[config.mk]
export PLATFORM = asap7
export DESIGN_NAME = uart_cmd_ctrl
export DESIGN_NICKNAME = d
export VERILOG_FILES = /design/src/rtl/uart_cmd_ctrl.sv
export SDC_FILE = /design/constraint.sdc
export NUM_CORES = 1
export LEC_CHECK = 0
export BUFFER_PORTS_ARGS = -buffer_cell BUFx2_ASAP7_75t_R
export CAP_MARGIN = 15
export CORE_UTILIZATION = 55
export CORNER = BC
export DETAILED_ROUTE_END_ITERATION = 7
export GPL_ROUTABILITY_DRIVEN = 0
export PLACE_DENSITY = 0.81
export SLEW_MARGIN = 30
export SYNTH_ARGS = -nofsm -noshare
export SYNTH_HDL_FRONTEND = slang
export SYNTH_SLANG_ARGS = --single-unit
[constraint.sdc]
# times in ps, capacitances in fF
create_clock -name CLK -period 195 [get_ports CLK]
set_input_delay 39 -clock CLK [delete_from_list [all_inputs] [get_ports CLK]]
set_output_delay 39 -clock CLK [all_outputs]
set_load 5 [all_outputs]
[src/rtl/uart_cmd_ctrl.sv]
`timescale 1ns / 1ps
// Command decoder sitting between the UART RX byte stream, the register file, the ALU and the
// TX FIFO. Parses AA/BB/CC/DD frames and returns read/ALU results as TX bytes.
module uart_cmd_ctrl #(
  parameter int unsigned DATA_WIDTH = 8,
  parameter int unsigned ADDR_WIDTH = 4
) (
  input  logic                    CLK,
  input  logic                    RST,
  input  logic [DATA_WIDTH-1:0]   RX_P_DATA,
  input  logic                    RX_D_VLD,
  input  logic [DATA_WIDTH-1:0]   RdData,
  input  logic                    RdData_Valid,
  input  logic [2*DATA_WIDTH-1:0] ALU_OUT,
  input  logic                    OUT_VALID,
  input  logic                    FIFO_FULL,
  output logic                    WrEn,
  output logic                    RdEn,
  output logic [ADDR_WIDTH-1:0]   Address,
  output logic [DATA_WIDTH-1:0]   WrData,
  output logic                    ALU_EN,
  output logic [3:0]              ALU_FUN,
  output logic                    CLK_EN,
  output logic [DATA_WIDTH-1:0]   TX_P_DATA,
  output logic                    TX_D_VLD,
  output logic                    BUSY
);

  localparam logic [DATA_WIDTH-1:0] OpWrite  = DATA_WIDTH'(8'hAA);
  localparam logic [DATA_WIDTH-1:0] OpRead   = DATA_WIDTH'(8'hBB);
  localparam logic [DATA_WIDTH-1:0] OpAluOp  = DATA_WIDTH'(8'hCC);
  localparam logic [DATA_WIDTH-1:0] OpAluNop = DATA_WIDTH'(8'hDD);

  typedef enum logic [3:0] {
    StIdle, StWrAddr, StWrData, StRdAddr, StRdWait, StAluA,
    StAluB, StAluFun, StAluWait, StTxRd, StTxLo, StTxHi
  } state_e;

  state_e                  state_q, state_d;
  logic [ADDR_WIDTH-1:0]   address_q, address_d;
  logic [DATA_WIDTH-1:0]   wr_data_q, wr_data_d;
  logic                    wr_en_q, wr_en_d;
  logic                    rd_en_q, rd_en_d;
  logic                    alu_en_q, alu_en_d;
  logic [3:0]              alu_fun_q, alu_fun_d;
  logic [DATA_WIDTH-1:0]   tx_data_q, tx_data_d;
  logic                    tx_vld_q, tx_vld_d;
  logic [DATA_WIDTH-1:0]   rd_byte_q, rd_byte_d;
  logic [2*DATA_WIDTH-1:0] alu_res_q, alu_res_d;

  always_comb begin
    state_d   = state_q;
    address_d = address_q;
    wr_data_d = wr_data_q;
    wr_en_d   = 1'b0;
    rd_en_d   = 1'b0;
    alu_en_d  = 1'b0;
    alu_fun_d = alu_fun_q;
    tx_data_d = tx_data_q;
    tx_vld_d  = 1'b0;
    rd_byte_d = rd_byte_q;
    alu_res_d = alu_res_q;
    unique case (state_q)
      StIdle: begin
        if (RX_D_VLD) begin
          case (RX_P_DATA)
            OpWrite:  state_d = StWrAddr;
            OpRead:   state_d = StRdAddr;
            OpAluOp:  state_d = StAluA;
            OpAluNop: state_d = StAluFun;
            default:  state_d = StIdle;
          endcase
        end
      end
      StWrAddr: begin
        if (RX_D_VLD) begin
          address_d = RX_P_DATA[ADDR_WIDTH-1:0];
          state_d   = StWrData;
        end
      end
      StWrData: begin
        if (RX_D_VLD) begin
          wr_data_d = RX_P_DATA;
          wr_en_d   = 1'b1;
          state_d   = StIdle;
        end
      end
      StRdAddr: begin
        if (RX_D_VLD) begin
          address_d = RX_P_DATA[ADDR_WIDTH-1:0];
          rd_en_d   = 1'b1;
          state_d   = StRdWait;
        end
      end
      StRdWait: begin
        if (RdData_Valid) begin
          rd_byte_d = RdData;
          state_d   = StTxRd;
        end
      end
      // ALU operands live at fixed register addresses 0 and 1.
      StAluA: begin
        if (RX_D_VLD) begin
          address_d = '0;
          wr_data_d = RX_P_DATA;
          wr_en_d   = 1'b1;
          state_d   = StAluB;
        end
      end
      StAluB: begin
        if (RX_D_VLD) begin
          address_d = ADDR_WIDTH'(1);
          wr_data_d = RX_P_DATA;
          wr_en_d   = 1'b1;
          state_d   = StAluFun;
        end
      end
      StAluFun: begin
        if (RX_D_VLD) begin
          alu_fun_d = RX_P_DATA[3:0];
          alu_en_d  = 1'b1;
          state_d   = StAluWait;
        end
      end
      StAluWait: begin
        if (OUT_VALID) begin
          alu_res_d = ALU_OUT;
          state_d   = StTxLo;
        end
      end
      StTxRd: begin
        if (!FIFO_FULL) begin
          tx_data_d = rd_byte_q;
          tx_vld_d  = 1'b1;
          state_d   = StIdle;
        end
      end
      StTxLo: begin
        if (!FIFO_FULL) begin
          tx_data_d = alu_res_q[DATA_WIDTH-1:0];
          tx_vld_d  = 1'b1;
          state_d   = StTxHi;
        end
      end
      StTxHi: begin
        if (!FIFO_FULL) begin
          tx_data_d = alu_res_q[2*DATA_WIDTH-1:DATA_WIDTH];
          tx_vld_d  = 1'b1;
          state_d   = StIdle;
        end
      end
      default: state_d = StIdle;
    endcase
  end

  always_ff @(posedge CLK or posedge RST) begin
    if (RST) begin
      state_q   <= StIdle;
      address_q <= '0;
      wr_data_q <= '0;
      wr_en_q   <= 1'b0;
      rd_en_q   <= 1'b0;
      alu_en_q  <= 1'b0;
      alu_fun_q <= '0;
      tx_data_q <= '0;
      tx_vld_q  <= 1'b0;
      rd_byte_q <= '0;
      alu_res_q <= '0;
    end else begin
      state_q   <= state_d;
      address_q <= address_d;
      wr_data_q <= wr_data_d;
      wr_en_q   <= wr_en_d;
      rd_en_q   <= rd_en_d;
      alu_en_q  <= alu_en_d;
      alu_fun_q <= alu_fun_d;
      tx_data_q <= tx_data_d;
      tx_vld_q  <= tx_vld_d;
      rd_byte_q <= rd_byte_d;
      alu_res_q <= alu_res_d;
    end
  end

  assign WrEn      = wr_en_q;
  assign RdEn      = rd_en_q;
  assign Address   = address_q;
  assign WrData    = wr_data_q;
  assign ALU_EN    = alu_en_q;
  assign ALU_FUN   = alu_fun_q;
  assign TX_P_DATA = tx_data_q;
  assign TX_D_VLD  = tx_vld_q;
  assign CLK_EN    = (state_q == StAluFun) || (state_q == StAluWait);
  assign BUSY      = (state_q != StIdle);

endmodule

# Word-level counts from Yosys, hierarchy flattened
# Cells that the tools add are included.
[op_classes] n_eq_ne=29 muxes=26 reduce_logical=16
[ops] op="4-bit two-way mux" count=13
[ops] op="4-bit one-hot mux with 11 select lines" count=1
[ops] op="8-bit == test (second input constant)" count=4
[ops] op="2-bit inequality test (second input constant)" count=13
[ops] op="8-bit two-way mux" count=3
[ops] op="8-bit one-hot mux with 3 select lines" count=1
[ops] op="4-bit by 3-bit == test with 1-bit output (second input constant)" count=4
[ops] op="4-bit == test (second input constant)" count=4
[ops] op="3-bit one-hot mux with 4 select lines" count=1
[ops] op="4-bit one-hot mux with 3 select lines" count=1
[ops] op="11-bit AND reduction" count=1
[ops] op="4-bit by 2-bit == test with 1-bit output (second input constant)" count=2
[ops] op="2-bit AND reduction" count=4
[ops] op="4-bit AND reduction" count=2
[ops] op="1-bit two-way mux" count=6
[ops] op="3-bit nonzero test" count=2
[ops] op="3-bit OR reduction" count=2
[ops] op="4-bit by 1-bit == test with 1-bit output (second input constant)" count=1
[ops] op="4-bit zero test" count=1
[ops] op="4-bit nonzero test" count=1
[ops] op="2-bit OR reduction" count=2
[ops] op="2-bit by 1-bit inequality test with 1-bit output (second input constant)" count=1
[ops] op="1-bit logical OR" count=1
[word_totals] out_inout_bits=30 reg_bits=56 word_cells=82 in_bits=38

# Longest topological paths before layout
# Gate-level depths: netlist (run 1).
[logic_depth] word_depth=4 depth_mapped=7 depth_no_buf=5

# Worst setup path before layout (run 1)
# OpenSTA, ideal clock, no wires.
[synth_timing] path_kind="reg2reg" startpoint="reg state_q[3]" endpoint="reg alu_res_q[0]" path_stages_with_launch=7 t_required_ps=180.4 synth_period_minus_slack_ps=174.8 arrival_ps=160.2 setup_ps=14.6 path_buffers=1 path_slack_ps=20.2 path_cell_list="DFFASRHQNx1 > INVx1 > NAND2x2 > OR3x2 > BUFx4f > NAND2x1 > OA21x2"
[synth_between] elab_chain_cells=2
[synth_lines] item="start: declaration" line_no="39" rtl="state_e state_q, state_d;"
[synth_lines] item="start signal: assignment" line_no="158" rtl="state_q <= StIdle;"
[synth_lines] item="start signal: assignment" line_no="170" rtl="state_q <= state_d;"
[synth_lines] item="4-bit == test" line_no="63" rtl="unique case (state_q)"
[synth_lines] item="2-bit AND reduction (no line)"
[synth_lines] item="end signal: assignment" line_no="180" rtl="alu_res_q <= alu_res_d;"
[synth_lines] item="end: declaration" line_no="49" rtl="logic [2*DATA_WIDTH-1:0] alu_res_q, alu_res_d;"
# Every way passes these cells.
# A chain may end at the register's enable or synchronous reset.

# Final worst setup path (run 1)
[layout_timing] startpoint="reg state_q[2]" endpoint="out CLK_EN"
[layout_between] elab_chain_cells=2 word_cells_on_any_way=3 cone_classes="2 x eq/ne; 1 x reduce/logical"
[layout_lines] item="4-bit by 3-bit == test with 1-bit output or 4-bit == test (tied branches)" line_no="192" rtl="assign CLK_EN = (state_q == StAluFun) || (state_q == StAluWait);"
[layout_lines] item="1-bit logical OR *" line_no="192"
[layout_lines] item="end: declaration" line_no="23" rtl="output logic CLK_EN,"
# Every way passes the cells marked *; elsewhere a longest branch is shown, timed or not.

==> reports/results.ini, run 1 <==
[floorplanning]
die_h_um=10.68
dieWidth_um=10.68
core.rowCount=31
pin_count=68
fp.coreArea_sq_um=72.32
initial_core_util_pct=57.36
fp.dieArea_sq_um=114.1

[timing]
fin_crit_ps=208.6
timing.fmax_mhz=4795
final-hold-violation-count=0
timing.final.ws_setup_ps=-13.55
finalMaxSlewViolations=0
setup_violations=6
post-route-period-util_pct=107.0
maxSlewHeadroom_pct=76.58
worst_pin_slew_ps=74.94
skew_ps=4.986
rsz0062_at_grt=yes

[synthesis]
synth_most_common_cell=DFFASRHQNx1
yosysTopAreaCellShare_pct=51.18
ys_types=30
synthCells=279
ys_ff_latch=56
avgSynthCellArea_sq_um=0.1487
yosysWarningCount=1
synth_area_leaders=DFFASRHQNx1, OA21x2, NAND2x1
ys_async_sr_fraction_pct=100.0
synth_top_area_cell=DFFASRHQNx1
synthFlopType=DFFASRHQNx1
seq_area_frac_synth_pct=51.18
synth_commonest_cells=DFFASRHQNx1, INVx1, OA21x2
synth.cell_area_sq_um=41.48

[finish]
areaGrowthSynthToFinish_pct=26.47
layout-drive-gt1-share_pct=43.10
fin_nets=457
antenna_cells=0

[worst_setup_path]
cp.required_ps=156
crit_type=flip-flop to output pin
path_cells=BUFx3, NOR2x2, INVx2, OAI22x1, BUFx3
worstPathArrival_ps=170
path_buf_inv=3
reg2reg_slack_ps=-1
critPathMaxFanout=5
cp-startpoint=state_q[2]
crit_top_cell=BUFx3
endpoint_kind=output pin
critPathMaxStageDelay_ps=52
r2r-start=state_q[1]
r2r-end=alu_res_q[2]
slowest_stage=DFFASRHQNx1
cp_top_family=flip-flops
r2r_cells=7
cp-start-kind=flip-flop

[status]
violations=negative setup slack
status=complete, but fails checks

[global_route]
grt_overflow=0
grt_usage_pct=8.709
grt_start_max_net_pins=57
grt_pass1_wl_mm=1.288
grt_pass1_vias=2823

[drt]
drtIter0Drc=118
drtPass1Iterations=4
wl_per_cell_um=1.604
dr_total_vias=2979
viasPerCell=6.180
postRouteWirelength_um=773
ant_nets=0
drc_errors=0

[clock_network]
clock_sinks=56
cts_tree=done
htreeDepth=2
clk_latency_ps=43
hold_buffers=0
cts_made_buffers=5
root_buffer=BUFx2
clockBufferDepth=2
clkSlewWorstSetupHoldPaths_ps=37

[placed_design]
portBuffers=67
dp_slack_ps=7.525
hpwl_um=570.6

[power_and_ir_drop]
p_per_area_nw_per_um2=45710
power.total_w=0.002398
irDropWorstVdd_mv=10.22
total_leakage_power_nw=26.54

[hold_path]
holdPathStages=2
worstHoldStart=ALU_OUT[4]
hold_path.class=input pin to flip-flop
holdPathEnd=alu_res_q[4]

[flow_run]
max_cap_viol_count=0

-- worst max path at each step --
stage               cells after the start           end  slack (ps)
finish                                  5        CLK_EN         -14
global route                            5        CLK_EN         -19
CTS                                     4          BUSY         -12
detailed placement                      5    state_q[3]           8
global placement                        5    state_q[3]          10
floorplan                               6  alu_res_q[0]          20
-- cell families (layout without fill, tap and decap cells) --
logic type / Yosys count / count (layout) / synth area share [%]
AO/OA/AOI/OAI: 81 / 81 / 21.55
AND/OR/NAND/NOR: 81 / 81 / 18.03
buffers and inverters: 59 / 145 / 8.752
flip-flops: 56 / 56 / 51.18
other: 1 / 56 / 0.1054
XOR/XNOR: 1 / 1 / 0.3866
-- worst register-to-register path: cells and delay by family (launching register included) --
| family | cells | stage delay, ps |
|---|---|---|
| AOI/OAI and AO/OA | 1 | 17 |
| DFF | 1 | 51 |
| and+or+nand+nor | 3 | 61 |
| buffers and inverters | 3 | 55 |
-- metal layers --
layer | share of wire (%) | wire (um) | GRT usage [%] | vias to the layer above
M7 | 0 | 0 | 0 | -
M6 | 0 | 0 | 0 | 0
M5 | 4.5 | 35 | 2.851 | 0
M4 | 13 | 100 | 3.210 | 41
M3 | 47 | 367 | 16.42 | 216
M2 | 35 | 269 | 20.51 | 1581
M1 | - | - | - | 1141
-- final cells by class --
cell class	count	area (sq um)
clock buffer	7	0.6124
timing repair buffer	92	7.509
tie	56	2.449
clock inverter	1	0.08748
sequential	56	21.23
tap	62	1.808
fill	399	19.86
inverter	45	2.056
multi-input combinational	163	16.71
-- flip-flops by register name, indices dropped and copies added, names as in the netlist --
name       cells
WrEn           1
ALU_FUN        4
RdEn           1
WrData         8
TX_P_DATA      8
state_q        4
alu_res_q     16
ALU_EN         1
Address        4
TX_D_VLD       1
rd_byte_q      8
-- cell usage in the layout (no fill, tap or decap), types with 3 or more instances in the layout --
master	n
BUFx2	71
OAI21x1	3
OR2x2	13
AOI22x1	8
AND2x2	5
INVx1	40
AND4x1	5
NAND2x1	38
AO21x1	11
AO22x1	3
OA211x2	10
TIEHIx1	56
DFFASRHQNx1	56
BUFx3	22
BUFx6f	4
INVx2	4
NAND2x2	4
OA21x2	40
OR3x1	5
AND5x1	3
-- through the flow --
step	instances	setup TNS (ps)	util [%]	cell area, sq um	hold slack (ps)
floorplan	334	0	-	43.89	37.23
global placement	464	0	69.82	50.49	38.25
detailed placement	464	0	69.82	50.49	38.58
CTS	479	-23.26	71.94	52.02	6.716
global route	482	-38.91	72.54	52.46	4.457
finish	482	-29.47	72.54	52.46	6.916
-- repair_timing --
action,4_1_cts,5_1_grt
pin swaps,0,2
endpoints found under the setup margin,2,19
setup buffers,7,3
gates resized for setup,9,3
-- power by group --
| group | internal (W) | switching, W |
|---|---|---|
| Sequential | 0.000727 | 0.000137 |
| Clock | 0.0000687 | 0.000135 |
| Combinational | 0.000647 | 0.000684 |
| Total | 0.00144 | 0.000955 |
Power figures use the tool's default switching activity.
==> inputs of run 2 (changes only) <==
--- a/config.mk
+++ b/config.mk
@@ -7,6 +7,7 @@
 export LEC_CHECK = 0
 export BUFFER_PORTS_ARGS = -buffer_cell BUFx2_ASAP7_75t_R
 export CAP_MARGIN = 15
+export CORE_MARGIN = 1.2
 export CORE_UTILIZATION = 55
 export CORNER = BC
 export DETAILED_ROUTE_END_ITERATION = 7
==> run 2 against run 1 <==
The run still ends with negative setup slack unresolved. Clock skew fell by 0.62 ps. Worst hold slack lost 0.17 ps. Cell area increased by 1.5%. Flip-flop and latch count unchanged. Total power rose by 1.9%. Sequential power barely moved. Register-to-register slack better by 3 ps. Worst setup slack gained 2.1 ps. Clock power about the same. Non-clock buffer count grew 5. First-iteration DRC count fell by 6.8%. Count of clock-buffer cells in the layout did not move.
==> reports/results.ini, run 2 (synthesis gave the netlist of run 1 again) <==
[drt]
wl_m3_um=395  ; +7.6%
postRouteWirelength_um=818  ; +5.8%
drtPass1Iterations=4  ; unchanged
drtIter0Drc=110  ; -6.8%
dr_total_vias=3025  ; +1.5%
wl_m4_um=99  ; -1.0%
drc_errors=0  ; unchanged
ant_nets=0  ; unchanged
viasPerCell=6.211  ; +0.50%
maxUsedRoutingLayer=M5
m2Wirelength_um=285  ; +5.9%
wl_per_cell_um=1.680  ; +4.7%

[clock_network]
clockBufferDepth=2  ; unchanged
clk_latency_ps=43  ; about the same
root_buffer=BUFx2
clock_sinks=56  ; unchanged
hold_buffers=0  ; unchanged
htreeDepth=2  ; unchanged
cts_made_buffers=5  ; unchanged
clkSlewWorstSetupHoldPaths_ps=35  ; -2 ps
cts_tree=done

[floorplanning]
initial_core_util_pct=57.36  ; unchanged
dieWidth_um=11.08  ; +3.7%
core.rowCount=31  ; unchanged
pin_count=68  ; unchanged
die_h_um=11.08  ; +3.7%
fp.dieArea_sq_um=122.9  ; +7.6%
fp.coreArea_sq_um=72.32  ; unchanged

[timing]
fin_tns_setup_ps=-21.84  ; +7.630 ps
maxSlewHeadroom_pct=72.20  ; -4.4 points
final-hold-violation-count=0  ; unchanged
fin_crit_ps=206.5  ; -2.070 ps
setup_violations=2  ; -4
holdWs_ps=6.748  ; -0.1680 ps
rsz0062_at_grt=yes
skew_ps=4.368  ; -0.6182 ps
post-route-period-util_pct=105.9  ; -1.1 points
finalMaxSlewViolations=0  ; unchanged
worst_pin_slew_ps=88.96  ; +14.02 ps
timing.final.ws_setup_ps=-11.48  ; +2.070 ps
timing.fmax_mhz=4843  ; +1.0%

[placed_design]
dp_slack_ps=3.933  ; -3.592 ps
dpl_cell_area_sq_um=50.69  ; +0.40%
hpwl_um=607.7  ; +6.5%
portBuffers=67  ; unchanged

[finish]
layout_common_cells=BUFx2, DFFASRHQNx1, TIEHIx1
largest_reg_flops=16  ; unchanged
layout.cells.most_common=BUFx2
fill_cells=395  ; -1.0%
final_area_sq_um=53.26  ; +1.5%
layout-drive-gt1-share_pct=44.24  ; +1.1 points
antenna_cells=0  ; unchanged
fin_nets=462  ; +1.1%
regMostFlops=alu_res_q
postLayoutCoreUtil_pct=73.65  ; +1.1 points
areaGrowthSynthToFinish_pct=28.40

[global_route]
grt_start_max_net_pins=57  ; unchanged
grt_overflow=0  ; unchanged
grt_usage_pct=7.887  ; -0.82 points
grt_pass1_wl_mm=1.261  ; -2.1%
grt_pass1_vias=2717  ; -3.8%

[power_and_ir_drop]
irDropWorstVdd_mv=9.735  ; -4.7%
p_per_area_nw_per_um2=45900  ; +0.41%
total_leakage_power_nw=27.65  ; +4.2%

[flow_run]
max_cap_viol_count=0  ; unchanged

[status]
violations=negative setup slack
status=complete, but fails checks

[worst_setup_path]
r2r_cells=7  ; unchanged
critPathMaxStageDelay_ps=56  ; +4 ps
crit_top_cell=BUFx3
cp-start-kind=flip-flop
critPathMaxFanout=4  ; -1
slowest_stage=DFFASRHQNx1
crit_type=flip-flop to output pin
worstPathArrival_ps=167  ; -2 ps
path_cells=BUFx3, AND4x1, INVx1, BUFx3
endpoint_kind=output pin
cp.required_ps=156  ; about the same

[hold_path]
hold_path.class=input pin to flip-flop
holdPathStages=2  ; unchanged

[run 2: stage by stage]
| step | cells | total power, W |
|---|---|---|
| 2_1_floorplan | 334 | 0.001899 |
| 4_1_cts | 480 | 0.002391 |
| 5_1_grt | 487 | 0.002523 |
| 6_report | 487 | 0.002445 |
| 3_3_place_gp | 465 | 0.002121 |
| 3_5_place_dp | 465 | 0.002139 |
[run 2: area by class of cell]
type                            count  area (sq um)  area share (%)
Clock inverter                      1       0.08748          0.1642
Multi-Input combinational cell    163         16.78           31.51
Tap cell                           62         1.808           3.394
Inverter                           45         2.041           3.832
Tie cell                           56         2.449           4.599
Sequential cell                    56         21.23           39.86
Clock buffer                        7        0.6124           1.150
Timing Repair Buffer               97         8.252           15.49
[run 2: repair_timing]
item / CTS / global route
resized for setup: 10 / 8
setup buffers: 7 / 5
setup endpoints to repair: 8 / 22
pin swaps: 0 / 1
gates cloned: 0 / 2
[run 2: path summary, 6_finish.rpt]
| kind | startpoint | to | slack [ps] |
|---|---|---|---|
| setup / recovery | state_q[3] | BUSY | -11 |
| hold / removal | ALU_OUT[0] | alu_res_q[0] | 7 |
| setup reg to reg | state_q[0] | WrData[1] | 2 |
| hold reg to reg | TX_P_DATA[4] | TX_P_DATA[4] | 38 |
| max in group asynchronous | RST | rd_byte_q[1] | 152 |
| min in group asynchronous | RST | alu_res_q[5] | 9 |
[run 2: metal layers]
layer	up-vias	track usage, %
M7	-	0
M2	1612	18.33
M6	0	0
M4	40	2.810
M3	222	14.88
M5	0	2.775
M1	1151	-
[run 2: worst max-delay path, delay by kind of cell, from the launching register on]
family / cells / cell delay (ps)
buffers and inverters: 3 / 44
DFF: 1 / 56
and+or+nand+nor: 1 / 24
[run 2: report_power, final]
group / switching, W / internal, W / total (W)
combinational: 0.000694 / 0.000682 / 0.00138
sequential: 0.000141 / 0.000727 / 0.000867
clock: 0.000133 / 0.0000686 / 0.000201
total: 0.000967 / 0.00148 / 0.00244
==> inputs of run 3 (changes only) <==
--- a/config.mk
+++ b/config.mk
@@ -8,11 +8,11 @@
 export BUFFER_PORTS_ARGS = -buffer_cell BUFx2_ASAP7_75t_R
 export CAP_MARGIN = 15
 export CORE_MARGIN = 1.2
-export CORE_UTILIZATION = 55
+export CORE_UTILIZATION = 50
 export CORNER = BC
 export DETAILED_ROUTE_END_ITERATION = 7
 export GPL_ROUTABILITY_DRIVEN = 0
-export PLACE_DENSITY = 0.81
+export PLACE_DENSITY = 0.78
 export SLEW_MARGIN = 30
 export SYNTH_ARGS = -nofsm -noshare
 export SYNTH_HDL_FRONTEND = slang
==> constraint.sdc (replaced) <==
# times in ps, capacitances in fF
create_clock -name CLK -period 170 [get_ports CLK]
set_input_delay 34 -clock CLK [delete_from_list [all_inputs] [get_ports CLK]]
set_output_delay 34 -clock CLK [all_outputs]
set_load 5 [all_outputs]
==> run 3 against run 2 <==
The run still ends with negative setup slack unresolved. Critical path depth up 1. Register-to-register slack lost 37 ps. Worst setup slack got worse by 28 ps. Routed wire length increased by 11%. Critical endpoint unchanged. Non-clock buffer count increased by 38. Final cell count rose by 8.2%. Critical path type unchanged.
==> reports/results.ini, run 3 (synthesis gave the netlist of run 1 again) <==
[power_and_ir_drop]
total_leakage_power_nw=34.49  ; +25%
irDropWorstVdd_mv=11.26  ; +16%
power.total_w=0.003134  ; +28%
p_per_area_nw_per_um2=53240  ; +16%

[global_route]
grt_overflow=0  ; unchanged
grt_pass1_vias=3061  ; +13%
grt_start_max_net_pins=57  ; unchanged
grt_pass1_wl_mm=1.461  ; +16%
grt_usage_pct=8.241  ; +0.35 points

[flow_run]
max_cap_viol_count=0  ; unchanged

[floorplanning]
die_h_um=11.51  ; +3.8%
fp.coreArea_sq_um=80.35  ; +11%
dieWidth_um=11.51  ; +3.8%
core.rowCount=33  ; +6.5%
fp.dieArea_sq_um=132.4  ; +7.8%
initial_core_util_pct=51.62  ; -5.7 points
pin_count=68  ; unchanged

[hold_path]
hold_path.class=input pin to flip-flop
worstHoldStart=ALU_OUT[4]
holdPathEnd=alu_res_q[4]
holdPathStages=2  ; unchanged

[drt]
ant_nets=0  ; unchanged
drtPass1Iterations=4  ; unchanged
dr_total_vias=3227  ; +6.7%
drtIter0Drc=131  ; +19%
drc_errors=0  ; unchanged
postRouteWirelength_um=909  ; +11%
wl_per_cell_um=1.725  ; +2.7%
viasPerCell=6.123  ; -1.4%

[placed_design]
dpl.cell_count=486  ; +4.5%
hpwl_um=643.6  ; +5.9%
portBuffers=67  ; unchanged
dp_slack_ps=-13.31  ; -17.24 ps

[timing]
fin_tns_setup_ps=-1163  ; -1141 ps
holdWs_ps=2.300  ; -4.448 ps
finalMaxSlewViolations=0  ; unchanged
final-hold-violation-count=0  ; unchanged
worst_pin_slew_ps=72.36  ; -16.60 ps
fin_crit_ps=209.0
timing.final.ws_setup_ps=-39.02  ; -27.53 ps
timing.fmax_mhz=4784
post-route-period-util_pct=123.0
rsz0062_at_grt=yes
maxSlewHeadroom_pct=77.39  ; +5.2 points
skew_ps=4.775  ; +0.4068 ps
setup_violations=49  ; +47

[finish]
stdcell_count=527  ; +8.2%
fin_nets=500  ; +8.2%
layout.cells.most_common=BUFx2
layout_common_cells=BUFx2, DFFASRHQNx1, TIEHIx1
areaGrowthSynthToFinish_pct=41.93
regArea_sq_um=21.23  ; unchanged
layout-drive-gt1-share_pct=55.75  ; +12 points
fill_cells=391  ; -1.0%
regMostFlops=alu_res_q
multi_input_area_sq_um=18.57  ; +11%
largest_reg_flops=16  ; unchanged
antenna_cells=0  ; unchanged

[clock_network]
clkSlewWorstSetupHoldPaths_ps=35  ; about the same
cts_made_buffers=5  ; unchanged
clk_latency_ps=43  ; about the same
htreeDepth=2  ; unchanged
clock_sinks=56  ; unchanged
cts_tree=done
root_buffer=BUFx2
clockBufferDepth=2  ; unchanged

[worst_setup_path]
cp.required_ps=136  ; -20 ps
r2r_cells=8  ; +1
critPathMaxFanout=3  ; -1
worstPathArrival_ps=175  ; +8 ps
reg2reg_slack_ps=-34  ; -37 ps
endpoint_kind=output pin
cp-start-kind=flip-flop
r2r-end=alu_res_q[14]
crit_type=flip-flop to output pin
r2r-start=state_q[1]

[status]
status=complete, but fails checks
violations=negative setup slack

[run 3: cell types whose count changed in the layout (fill, tap and decap cells not counted), sizes merged]
cell / before / now
BUF: 104 / 140
[run 3: how the worst max path moves through the flow]
stage	start	end	slack [ps]	depth (start not counted)
6_report	state_q[0]	BUSY	-39	5
5_1_grt	state_q[0]	BUSY	-42	5
4_1_cts	state_q[0]	BUSY	-37	5
3_5_place_dp	state_q[2]	ALU_FUN[3]	-13	6
3_3_place_gp	state_q[2]	ALU_FUN[3]	-12	6
2_1_floorplan	state_q[1]	WrData[0]	-4	7
[run 3: metal layers]
metal / track usage [%] / vias to the layer above / wire (um)
M7: 0 / - / 0
M6: 0 / 0 / 0
M5: 2.886 / 0 / 42
M4: 1.934 / 45 / 89
M3: 16.42 / 204 / 460
M2: 19.14 / 1753 / 316
M1: - / 1225 / -
[run 3: layout make-up]
class                      instances  share of cell area (%)
clock buffer                       5                  0.6191
clock inverter                     1                  0.1238
inverter                          45                   3.616
multi-input combinational        163                   31.55
sequential                        56                   36.06
tap                               66                   3.269
tie                               56                   4.160
timing repair buffer             135                   20.60
[run 3: repair_timing]
action | 4_1_cts | 5_1_grt
hold buffers | 0 | 3
setup endpoints to repair | 55 | 55
endpoints found under the hold margin | 0 | 3
resized for setup | 47 | 26
pin swaps | 25 | 12
gates cloned | 5 | 0
setup buffers | 21 | 7
[run 3: critical path: stages (launching register included)]
cell,delay [ps]
DFFASRHQNx1,53
BUFx3,18
BUFx6f,12
AND4x1,22
INVx1,8
BUFx3,17
[run 3: per-stage QoR]
stage | cell area (sq um) | utilization, %
after CTS | 56.96 | 70.89
after floorplan | 44.13 | -
after detailed placement | 52.55 | 65.40
after global placement | 52.55 | 65.40
final | 58.87 | 73.27
after global routing | 58.87 | 73.27
[run 3: where the power goes]
group	internal [W]	switching, W	leakage, nW
logic	0.00102	0.000888	27.5
clock network	0.0000441	0.000148	0.266
registers	0.000834	0.000205	6.77
total	0.00189	0.00124	34.5
